===== config.mk =====
export PLATFORM = asap7
export DESIGN_NAME = dmem_port_arbiter
export DESIGN_NICKNAME = d
export VERILOG_FILES = /design/src/rtl/dmem_port_arbiter.sv
export SDC_FILE = /design/constraint.sdc
export NUM_CORES = 1
export LEC_CHECK = 0
export BUFFER_PORTS_ARGS = -buffer_cell BUFx2_ASAP7_75t_R
export CAP_MARGIN = 20
export CORE_ASPECT_RATIO = 1.2
export CORE_MARGIN = 1.2
export CORE_UTILIZATION = 37
export CORNER = BC
export CTS_CLUSTER_DIAMETER = 15
export DETAILED_ROUTE_END_ITERATION = 12
export PLACE_DENSITY = 0.8
export SLEW_MARGIN = 30
export SYNTH_ARGS = -nofsm -noshare
export SYNTH_HDL_FRONTEND = slang
export SYNTH_SLANG_ARGS = --single-unit

===== constraint.sdc =====
# times in ps, capacitances in fF
create_clock -name clk_i -period 210 [get_ports clk_i]
set_clock_uncertainty 10 [all_clocks]
set_input_delay 31.5 -clock clk_i [delete_from_list [all_inputs] [get_ports clk_i]]
set_output_delay 31.5 -clock clk_i [all_outputs]
set_load 0.5 [all_outputs]

===== src/rtl/dmem_port_arbiter.sv =====
// Single data-memory port arbiter: execute-stage loads vs. committed store-buffer drains.
// Loads win by default; a saturating starvation counter or a full store buffer forces stores through.
module dmem_port_arbiter #(
  parameter int WORD_SIZE_P    = 16,
  parameter int STARVE_LIMIT_P = 4
) (
  input  logic                   clk_i,
  input  logic                   reset_i,
  input  logic                   ld_v_i,
  input  logic [WORD_SIZE_P-1:0] ld_addr_i,
  output logic                   ld_ready_o,
  output logic                   ld_resp_v_o,
  output logic [WORD_SIZE_P-1:0] ld_resp_data_o,
  input  logic                   st_v_i,
  input  logic [WORD_SIZE_P-1:0] st_addr_i,
  input  logic [WORD_SIZE_P-1:0] st_data_i,
  output logic                   st_ready_o,
  input  logic                   sb_full_i,
  input  logic                   mispredict_i,
  output logic                   mem_v_o,
  output logic                   mem_w_o,
  output logic [WORD_SIZE_P-1:0] mem_addr_o,
  output logic [WORD_SIZE_P-1:0] mem_w_data_o,
  input  logic [WORD_SIZE_P-1:0] mem_r_data_i
);

  localparam int CW = $clog2(STARVE_LIMIT_P + 1);
  localparam logic [CW-1:0] LIMIT = CW'(STARVE_LIMIT_P);

  // Handshake: a request is accepted in the cycle its valid and ready are both high;
  // an unaccepted requester keeps valid high and retries, nothing is queued here.

  logic          run_q;
  logic [CW-1:0] starve_cnt_q;
  logic [CW-1:0] starve_cnt_d;
  logic          rd_pend_q;
  logic          ld_v;
  logic          st_v;
  logic          force_st;
  logic          st_gnt;
  logic          ld_gnt;

  // run_q holds every output at zero from reset assertion until the first clock after release.
  assign ld_v     = ld_v_i & run_q;
  assign st_v     = st_v_i & run_q;
  assign force_st = st_v & (sb_full_i | (starve_cnt_q == LIMIT));
  assign st_gnt   = st_v & (force_st | ~ld_v | mispredict_i);
  assign ld_gnt   = ld_v & ~st_gnt & ~mispredict_i;

  always_comb begin
    starve_cnt_d = starve_cnt_q;
    if (!st_v || st_gnt) begin
      starve_cnt_d = '0;
    end else if (starve_cnt_q != LIMIT) begin
      starve_cnt_d = starve_cnt_q + CW'(1);
    end
  end

  always_ff @(posedge clk_i or negedge reset_i) begin
    if (!reset_i) begin
      run_q        <= 1'b0;
      starve_cnt_q <= '0;
      rd_pend_q    <= 1'b0;
    end else begin
      run_q        <= 1'b1;
      starve_cnt_q <= starve_cnt_d;
      rd_pend_q    <= ld_gnt & ~mispredict_i;
    end
  end

  assign ld_ready_o     = ld_gnt;
  assign st_ready_o     = st_gnt;
  assign mem_v_o        = st_gnt | ld_gnt;
  assign mem_w_o        = st_gnt;
  assign mem_addr_o     = run_q ? (st_gnt ? st_addr_i : ld_addr_i) : '0;
  assign mem_w_data_o   = run_q ? st_data_i : '0;
  // A flush in the response cycle kills the load that was granted the cycle before.
  assign ld_resp_v_o    = rd_pend_q & ~mispredict_i;
  assign ld_resp_data_o = run_q ? mem_r_data_i : '0;

endmodule


# --- Word-level counts from Yosys, hierarchy flattened ---
# Index checks and enable logic that the tools add are counted.
# Widths: inputs -> output; s select.
word_totals:
  n_memories: 0
  regBits: 5
  rom_bits: 0
  in_bits: 70
  ram_bits: 0
  latchBits: 0
classes:
  div_mod_pow: 0
  eq_ne: 2
  order_cmp: 0
  n_mux: 6
  multipliers: 0
  n_bitwise: 15
  reduce_logical: 3
  shifts: 0
  n_addsub: 1
ops:
  columns: ["cell", "count"]
  rows:
  - ["$mux 16", 4]
  - ["$and 1x1->1", 8]
  - ["$mux 3", 2]
  - ["$or 1x1->1", 4]
  - ["$add 3x1->3 const B", 1]
  - ["$eq 3x3->1 const B", 1]
  - ["$ne 3x3->1 const B", 1]
  - ["$not 1->1", 3]
  - ["$reduce_bool 2->1", 1]
  - ["$logic_not 1->1", 1]
  - ["$logic_or 1x1->1", 1]

# --- Logic depth before layout (Yosys ltp) ---
# Gate-level depths: netlist of run 1.
depth:
  ltp_word: 10
  mapped_depth: 7
  depth_no_buf: 4

# --- Worst setup path before layout of run 1 ---
# OpenSTA, ideal clock, no wires.
synth_path:
  path_kind: "register to output"
  start: "reg run_q"
  end: "out st_ready_o"
  t_required_ps: 168.5
  arrival_ps: 166.4
  path_slack_ps: 2.1
  path_stages_with_launch: 7
  cell_sequence: "DFFASRHQNx1 -> OR4x1 -> BUFx6f -> OAI21x1 -> BUFx6f -> NOR2x1 -> BUFx2"
synth_via:
  elab_chain_len: 5
  word_cells_on_any_way: 7
synth_rtl:
  columns: ["item", "line_no", "text"]
  rows:
  - ["start, declared", "33", "logic run_q;"]
  - ["start signal, assigned", "61", "run_q <= 1'b0;"]
  - ["start signal, assigned", "65", "run_q <= 1'b1;"]
  - ["$and 1x1->1, on equally long branches", "45, 44", null]
  - ["$and 1x1->1 / $not 1->1 (equally long branches)", "46, 47", null]
  - ["$or 1x1->1 (2 in series)", "47", "assign st_gnt = st_v & (force_st | ~ld_v | mispredict_i);"]
  - ["$and 1x1->1 (*)", "47", null]
  - ["end, declared", "17", "output logic st_ready_o,"]
# Every way passes the cells marked *; elsewhere a longest branch is shown, timed or not.

# --- Final worst setup path of run 1 ---
layout_path:
  start: "reg run_q"
  end: "out mem_addr_o[6]"
layout_via:
  elab_chain_len: 7
  word_cells_on_any_way: 9
layout_rtl:
  columns: ["item", "line_no", "text"]
  rows:
  - ["$and 1x1->1, on equally long branches", "45, 44", null]
  - ["$and 1x1->1 / $not 1->1 (equally long branches)", "46, 47", null]
  - ["$or 1x1->1 (2 in series)", "47", null]
  - ["$and 1x1->1", "47", null]
  - ["$mux 16", "75", "assign mem_addr_o = run_q ? (st_gnt ? st_addr_i : ld_addr_i) : '0;"]
  - ["$mux 16 (*)", "75", null]
  - ["end, declared", "22", "output logic [WORD_SIZE_P-1:0] mem_addr_o,"]
# Marked as above.

==> results of run 1 <==
cells in the final DEF, fill, tap and decap left out, types with 2 or more instances in the layout:
cell and n:
OAI21x1_ASAP7_75t_R 3, AO21x2_ASAP7_75t_R 9, NOR2x1_ASAP7_75t_R 3, BUFx6f_ASAP7_75t_R 7
OA211x2_ASAP7_75t_R 17, INVx1_ASAP7_75t_R 4, TIEHIx1_ASAP7_75t_R 6, AND2x2_ASAP7_75t_R 64
OR4x1_ASAP7_75t_R 2, BUFx3_ASAP7_75t_R 33, DFFASRHQNx1_ASAP7_75t_R 5, XOR2x2_ASAP7_75t_R 2
AO21x1_ASAP7_75t_R 7, AND3x1_ASAP7_75t_R 2, BUFx4f_ASAP7_75t_R 2, BUFx2_ASAP7_75t_R 111
sequential cells by signal, indices dropped and copies added, names as in the netlist:
name          cells
rd_pend_q         1
run_q             1
starve_cnt_q      3
worst paths after layout:
| path | end | startpoint | cells after the start |
|---|---|---|---|
| worst min register to register | starve_cnt_q[0]$_DFF_PN0_ | starve_cnt_q[0]$_DFF_PN0_ | 2 |
| worst max-delay path | mem_addr_o[6] | run_q$_DFF_PN0_ | 6 |
| worst max register to register | starve_cnt_q[2]$_DFF_PN0_ | run_q$_DFF_PN0_ | 6 |
| max in group asynchronous | starve_cnt_q[2]$_DFF_PN0_ | reset_i | 2 |
| worst min-delay path | starve_cnt_q[1]$_DFF_PN0_ | reset_i | 2 |
| min in group clk_i | rd_pend_q$_DFF_PN0_ | mispredict_i | 4 |
worst max-delay path, delay by kind of cell, from the launching register on:
family                 cells  cell delay (ps)
AOI/OAI and AO/OA          2               39
DFF                        1               43
and+or+nand+nor            1               30
buffers and inverters      3               43
kinds of logic (layout without fill, tap and decap cells):
family | after synthesis | after routing
AOI/OAI and AO/OA | 37 | 37
xor gates and xnor gates | 2 | 2
buffers and inverters | 19 | 159
DFF | 5 | 5
other | 1 | 6
and+or+nand+nor | 73 | 73
per-stage QoR:
stage          setup slack, ps  area [µm²]  power (mW)  cells
2_1_floorplan             2.13        14.3      0.0836    142
5_1_grt                  -18.1        27.1       0.203    330
3_3_place_gp              10.1        24.5       0.140    310
4_1_cts                  -14.4        25.9       0.186    323
6_report                 -12.8        27.1       0.194    330
3_5_place_dp              10.0        24.5       0.141    310
cells in the mapped netlist:
| cell type | number |
|---|---|
| AND2x2_ASAP7_75t_R | 65 |
| AND3x1_ASAP7_75t_R | 2 |
| AO21x1_ASAP7_75t_R | 7 |
| AO21x2_ASAP7_75t_R | 9 |
| BUFx2_ASAP7_75t_R | 10 |
| BUFx3_ASAP7_75t_R | 1 |
| BUFx6f_ASAP7_75t_R | 3 |
| DFFASRHQNx1_ASAP7_75t_R | 5 |
| INVx1_ASAP7_75t_R | 4 |
| INVx2_ASAP7_75t_R | 1 |
| NOR2x1_ASAP7_75t_R | 4 |
| OA211x2_ASAP7_75t_R | 17 |
| OA21x2_ASAP7_75t_R | 1 |
| OAI21x1_ASAP7_75t_R | 3 |
| OR4x1_ASAP7_75t_R | 2 |
| TIEHIx1_ASAP7_75t_R | 1 |
| XOR2x2_ASAP7_75t_R | 2 |
area by class of cell:
cell class,instances,area [µm²],share of cell area
timing repair buffer,150,12.2,0.450
tie,6,0.262,0.00968
sequential,5,1.90,0.0699
tap,48,1.40,0.0516
multi-input combinational,112,10.8,0.399
clock buffer,4,0.292,0.0108
inverter,5,0.248,0.00914
metal layers:
metal,part of all wire,GRT usage,up-vias
M3,0.43,0.156,156
M5,0.10,0.0507,0
M4,0.15,0.0442,64
M2,0.31,0.156,800
M1,-,-,734
M7,0,0,-
M6,0,0,0
timing repair:
action                     in CTS  in global routing
setup endpoints to repair      18                 48
gates cloned                    2                  2
hold endpoints to repair        5                  0
hold buffers                    1                  0
pin swaps                       2                  3
setup buffers                   6                  5
resized for setup              15                 23
where the power goes:
| part | switching (mW) | internal [mW] | leakage [nW] |
|---|---|---|---|
| Sequential | 0.000534 | 0.0231 | 0.523 |
| Combinational | 0.0415 | 0.0902 | 19.5 |
| Clock | 0.0137 | 0.0249 | 0.174 |
==> reports/results.tsv, run 1 <==
metric	value	unit
clock period minus worst slack	223	ps
share of the clock period used by the worst path	1.06	
Worst path max stage delay	43	ps
layout overhead on the synthesized area	92.0	%
type of origin of the critical path	flip-flop	
diode count	0	
half-perimeter wire length after placement	443	µm
internal reg-to-reg setup slack	38	ps
total number of vias	1754	
max-capacitance violation count	0	
Routed Antenna Nets	0	
maximum frequency from static timing analysis	4.49	GHz
outcome	finished, violations left	
number of endpoints with negative hold slack in the final report	0	
VDD IR-drop max	2.25	mV
wire length on M4	79	µm
compound-gate portion of the synthesized area	0.281	
vias in the first global route	1660	
Port Buf Inserts	122	
top fanout value on the critical path	5	
final estimated routing congestion in global placement	0.486	
power density normalized to cell area	7150	nW/µm²
number of buffers created by CTS	3	
Setup-failing EPs final	18	
clock tree from TritonCTS	done	
XOR/XNOR share of the synthesized area	0.0227	
via density per instance	5.32	
die width	8.04	µm
library cell with the largest summed area after synthesis	AND2x2_ASAP7_75t_R	
warnings from Yosys	1	
io pins	123	
arithmetic-cell share of the synthesized area counting full adders, half adders and majority gates	0	
crit path setup slack, layout	-12.8	ps
path category of the worst min-delay check	primary input to asynchronous set/reset pin	
arrival time of data at the critical path endpoint	181	ps
standard-cell rows	24	
cell-by-cell trace of the critical path	OR4x1 -> BUFx3 -> BUFx6f -> OA211x2 -> AO21x2 -> BUFx3	
DIE HEIGHT	9.17	µm
hold_ws	1.72	ps
largest net degree at the start of global routing	31	
pins over their slew limit	0	
total iterations of the first detailed-routing run	2	
detailed-routing wirelength on M2	167	µm
post-synthesis simple-gate area fraction	0.454	
M3 wirelength from detailed routing	230	µm
critical path capture point type	output port	
starting DRC count in detailed routing	18	
aggregate global routing overflow	0	
violated checks	negative setup slack	
Filler Cells Inserted	211	
source-to-sink clock delay at the later pin of the worst-skew pair	26	ps
Seq/Total Area, Yosys	0.134	
transition at the pin with the smallest max-transition slack	42.6	ps
dominant combinational cell family by area after synthesis	simple AND/OR/NAND/NOR gates	
Post-Syn Area	14.1	µm²
number of flip-flops and latches in the synthesized netlist	5	
RSZ-0062 raised after global routing	yes	
Clk pin slew, worst setup/hold paths	9	ps
average wire per standard cell	1.61	µm
final net count	353	
worst relative slew slack	0.867	
crit path max-delay cell type	DFFASRHQNx1_ASAP7_75t_R	
initial standard-cell utilization of the core	0.392	
global-route wire length before repair	812	µm
end-of-flow core utilization	0.752	
area of the placeable core	36.0	µm²
leakage power figure	20.2	nW
crit-path most repeated cell	BUFx3_ASAP7_75t_R	
die area	73.7	µm²
H-tree lvl count	1	
Synth cell types	17	
Residual DRC	0	
sinks on the clock net	5	
required time of the worst setup path	169	ps
clock buffer depth	2	
number of cells produced by synthesis	137	
overall routing resource usage	0.0829	
share of layout cells above drive strength 1	0.887	
most area-consuming cells after synthesis	AND2x2_ASAP7_75t_R 40%, OA211x2_ASAP7_75t_R 14%, DFFASRHQNx1_ASAP7_75t_R 13%	
Root Buffer Master	BUFx2_ASAP7_75t_R	
kind of critical path	flip-flop to output port	
syn avg cell area	0.103	µm²
final routed wirelength across all metal layers	532	µm
TNS Setup	-202	ps
top-area cell type share of the netlist area	0.402	
Note: power is estimated with default switching activity, not from simulation.
==> run 2, diff against run 1 <==
--- a/config.mk
+++ b/config.mk
@@ -8,7 +8,7 @@
 export BUFFER_PORTS_ARGS = -buffer_cell BUFx2_ASAP7_75t_R
 export CAP_MARGIN = 20
 export CORE_ASPECT_RATIO = 1.2
-export CORE_MARGIN = 1.2
+export CORE_MARGIN = 1
 export CORE_UTILIZATION = 37
 export CORNER = BC
 export CTS_CLUSTER_DIAMETER = 15
==> reports/results.tsv, run 2 (synthesis gave the netlist of run 1 again) <==
metric	value	unit
category of cells accounting for the largest share of critical-path delay	flip-flops	
critical path capture point type	output port	
cell-by-cell trace of the critical path	OR4x1 -> BUFx3 -> OA211x2 -> AO21x2 -> BUFx3	
max-capacitance violation count	0	
overall routing resource usage	0.0851	
Worst path max stage delay	42	ps
share of the clock period used by the worst path	1.05	
outcome	finished, violations left	
most used cells in the layout excluding fill and tap cells	111 x BUFx2_ASAP7_75t_R, 65 x AND2x2_ASAP7_75t_R, 33 x BUFx3_ASAP7_75t_R, 17 x OA211x2_ASAP7_75t_R, 9 x AO21x2_ASAP7_75t_R	
internal reg-to-reg setup slack	31	ps
global-route wire length before repair	747	µm
post-layout power	188	µW
largest net degree at the start of global routing	30	
aggregate global routing overflow	0	
vias in the first global route	1713	
hold_ws	12.2	ps
end-of-flow core utilization	0.720	
half-perimeter wire length after placement	421	µm
via density per instance	5.34	
layout overhead on the synthesized area	83.7	%
TNS Setup	-140	ps
clock period minus worst slack	220	ps
Filler Cells Inserted	228	
Clk pin slew, worst setup/hold paths	9	ps
post-placement setup slack	7.13	ps
transition at the pin with the smallest max-transition slack	42.1	ps
most common cell after layout, fill and taps aside	BUFx2_ASAP7_75t_R	
source-to-sink clock delay at the later pin of the worst-skew pair	26	ps
total number of vias	1725	
type of origin of the critical path	flip-flop	
register with the most flip-flops	starve_cnt_q	
number of endpoints with negative hold slack in the final report	0	
pins over their slew limit	0	
Routed Antenna Nets	0	
share of layout cells above drive strength 1	0.884	
final routed wirelength across all metal layers	490	µm
maximum frequency from static timing analysis	4.54	GHz
standard-cell rows	24	
H-tree lvl count	1	
Port Buf Inserts	122	
area of the placeable core	36.0	µm²
Residual DRC	0	
Buf/Inv on CP	2	
clock buffer depth	2	
die area	67.0	µm²
worst relative slew slack	0.868	
required time of the worst setup path	169	ps
final estimated routing congestion in global placement	0.508	
kind of critical path	flip-flop to output port	
VDD IR-drop max	2.96	mV
io pins	123	
total iterations of the first detailed-routing run	3	
number of buffers created by CTS	3	
crit-path most repeated cell	BUFx3_ASAP7_75t_R	
registers with the most flip-flops	starve_cnt_q: 3 flops, rd_pend_q: 1 flops, run_q: 1 flops	
initial standard-cell utilization of the core	0.392	
path category of the worst min-delay check	primary input to asynchronous set/reset pin	
top fanout value on the critical path	6	
power density normalized to cell area	7230	nW/µm²
crit path max-delay cell type	DFFASRHQNx1_ASAP7_75t_R	
DIE HEIGHT	8.77	µm
starting DRC count in detailed routing	30	
Largest register FFs	3	
violated checks	negative setup slack	
diode count	0	
average wire per standard cell	1.52	µm
Setup-failing EPs final	16	
leakage power figure	18.7	nW
crit path setup slack, layout	-10.2	ps
final net count	346	
RSZ-0062 raised after global routing	yes	
Root Buffer Master	BUFx2_ASAP7_75t_R	
clock tree from TritonCTS	done	
sinks on the clock net	5	
arrival time of data at the critical path endpoint	179	ps
die width	7.64	µm
-- run 2: layer usage --
layer | up-vias | wire [µm] | track usage
M1 | 720 | - | -
M2 | 794 | 151 | 0.164
M3 | 158 | 197 | 0.157
M4 | 53 | 86 | 0.0513
M5 | 0 | 53 | 0.0476
M6 | 0 | 0 | 0
M7 | - | 0 | 0
-- run 2: through the flow --
step,std cells,area (µm²)
6_report,323,26.0
2_1_floorplan,142,14.3
3_5_place_dp,311,24.5
4_1_cts,319,25.5
5_1_grt,323,26.0
3_3_place_gp,311,24.5
-- run 2: worst paths after layout --
path	start	endpoint	cells past startpoint
worst max-delay path	run_q$_DFF_PN0_	mem_addr_o[9]	5
worst min-delay path	reset_i	run_q$_DFF_PN0_	3
worst max register to register	run_q$_DFF_PN0_	starve_cnt_q[2]$_DFF_PN0_	6
worst min register to register	starve_cnt_q[0]$_DFF_PN0_	starve_cnt_q[0]$_DFF_PN0_	2
max in group asynchronous	reset_i	starve_cnt_q[0]$_DFF_PN0_	3
min in group clk_i	mispredict_i	rd_pend_q$_DFF_PN0_	4
-- run 2: final cells by class --
class	instances	area, µm²	area share
Clock buffer	4	0.292	0.0112
Sequential cell	5	1.90	0.0730
Tie cell	6	0.262	0.0101
Inverter	5	0.292	0.0112
Tap cell	48	1.40	0.0539
Timing Repair Buffer	143	11.1	0.428
Multi-Input combinational cell	112	10.7	0.413
-- run 2: power by group --
part / switching (mW) / internal (mW) / leakage (nW)
sequential: 0.000480 / 0.0230 / 0.523
clock: 0.0146 / 0.0249 / 0.174
combinational: 0.0397 / 0.0848 / 18.0
-- run 2: timing repair --
action	in CTS	in global routing
hold buffers	1	1
cloned	1	1
setup buffers	2	2
gates resized for setup	22	7
pin swaps	6	8
setup endpoints to repair	37	33
hold endpoints to repair	5	1
-- run 2: worst reg2reg max path, delay by kind of cell (launching register included) --
kind            cells  stage delay, ps
flops               1              42
simple gates        2              45
buf+inv             3              48
compound gates      1              20
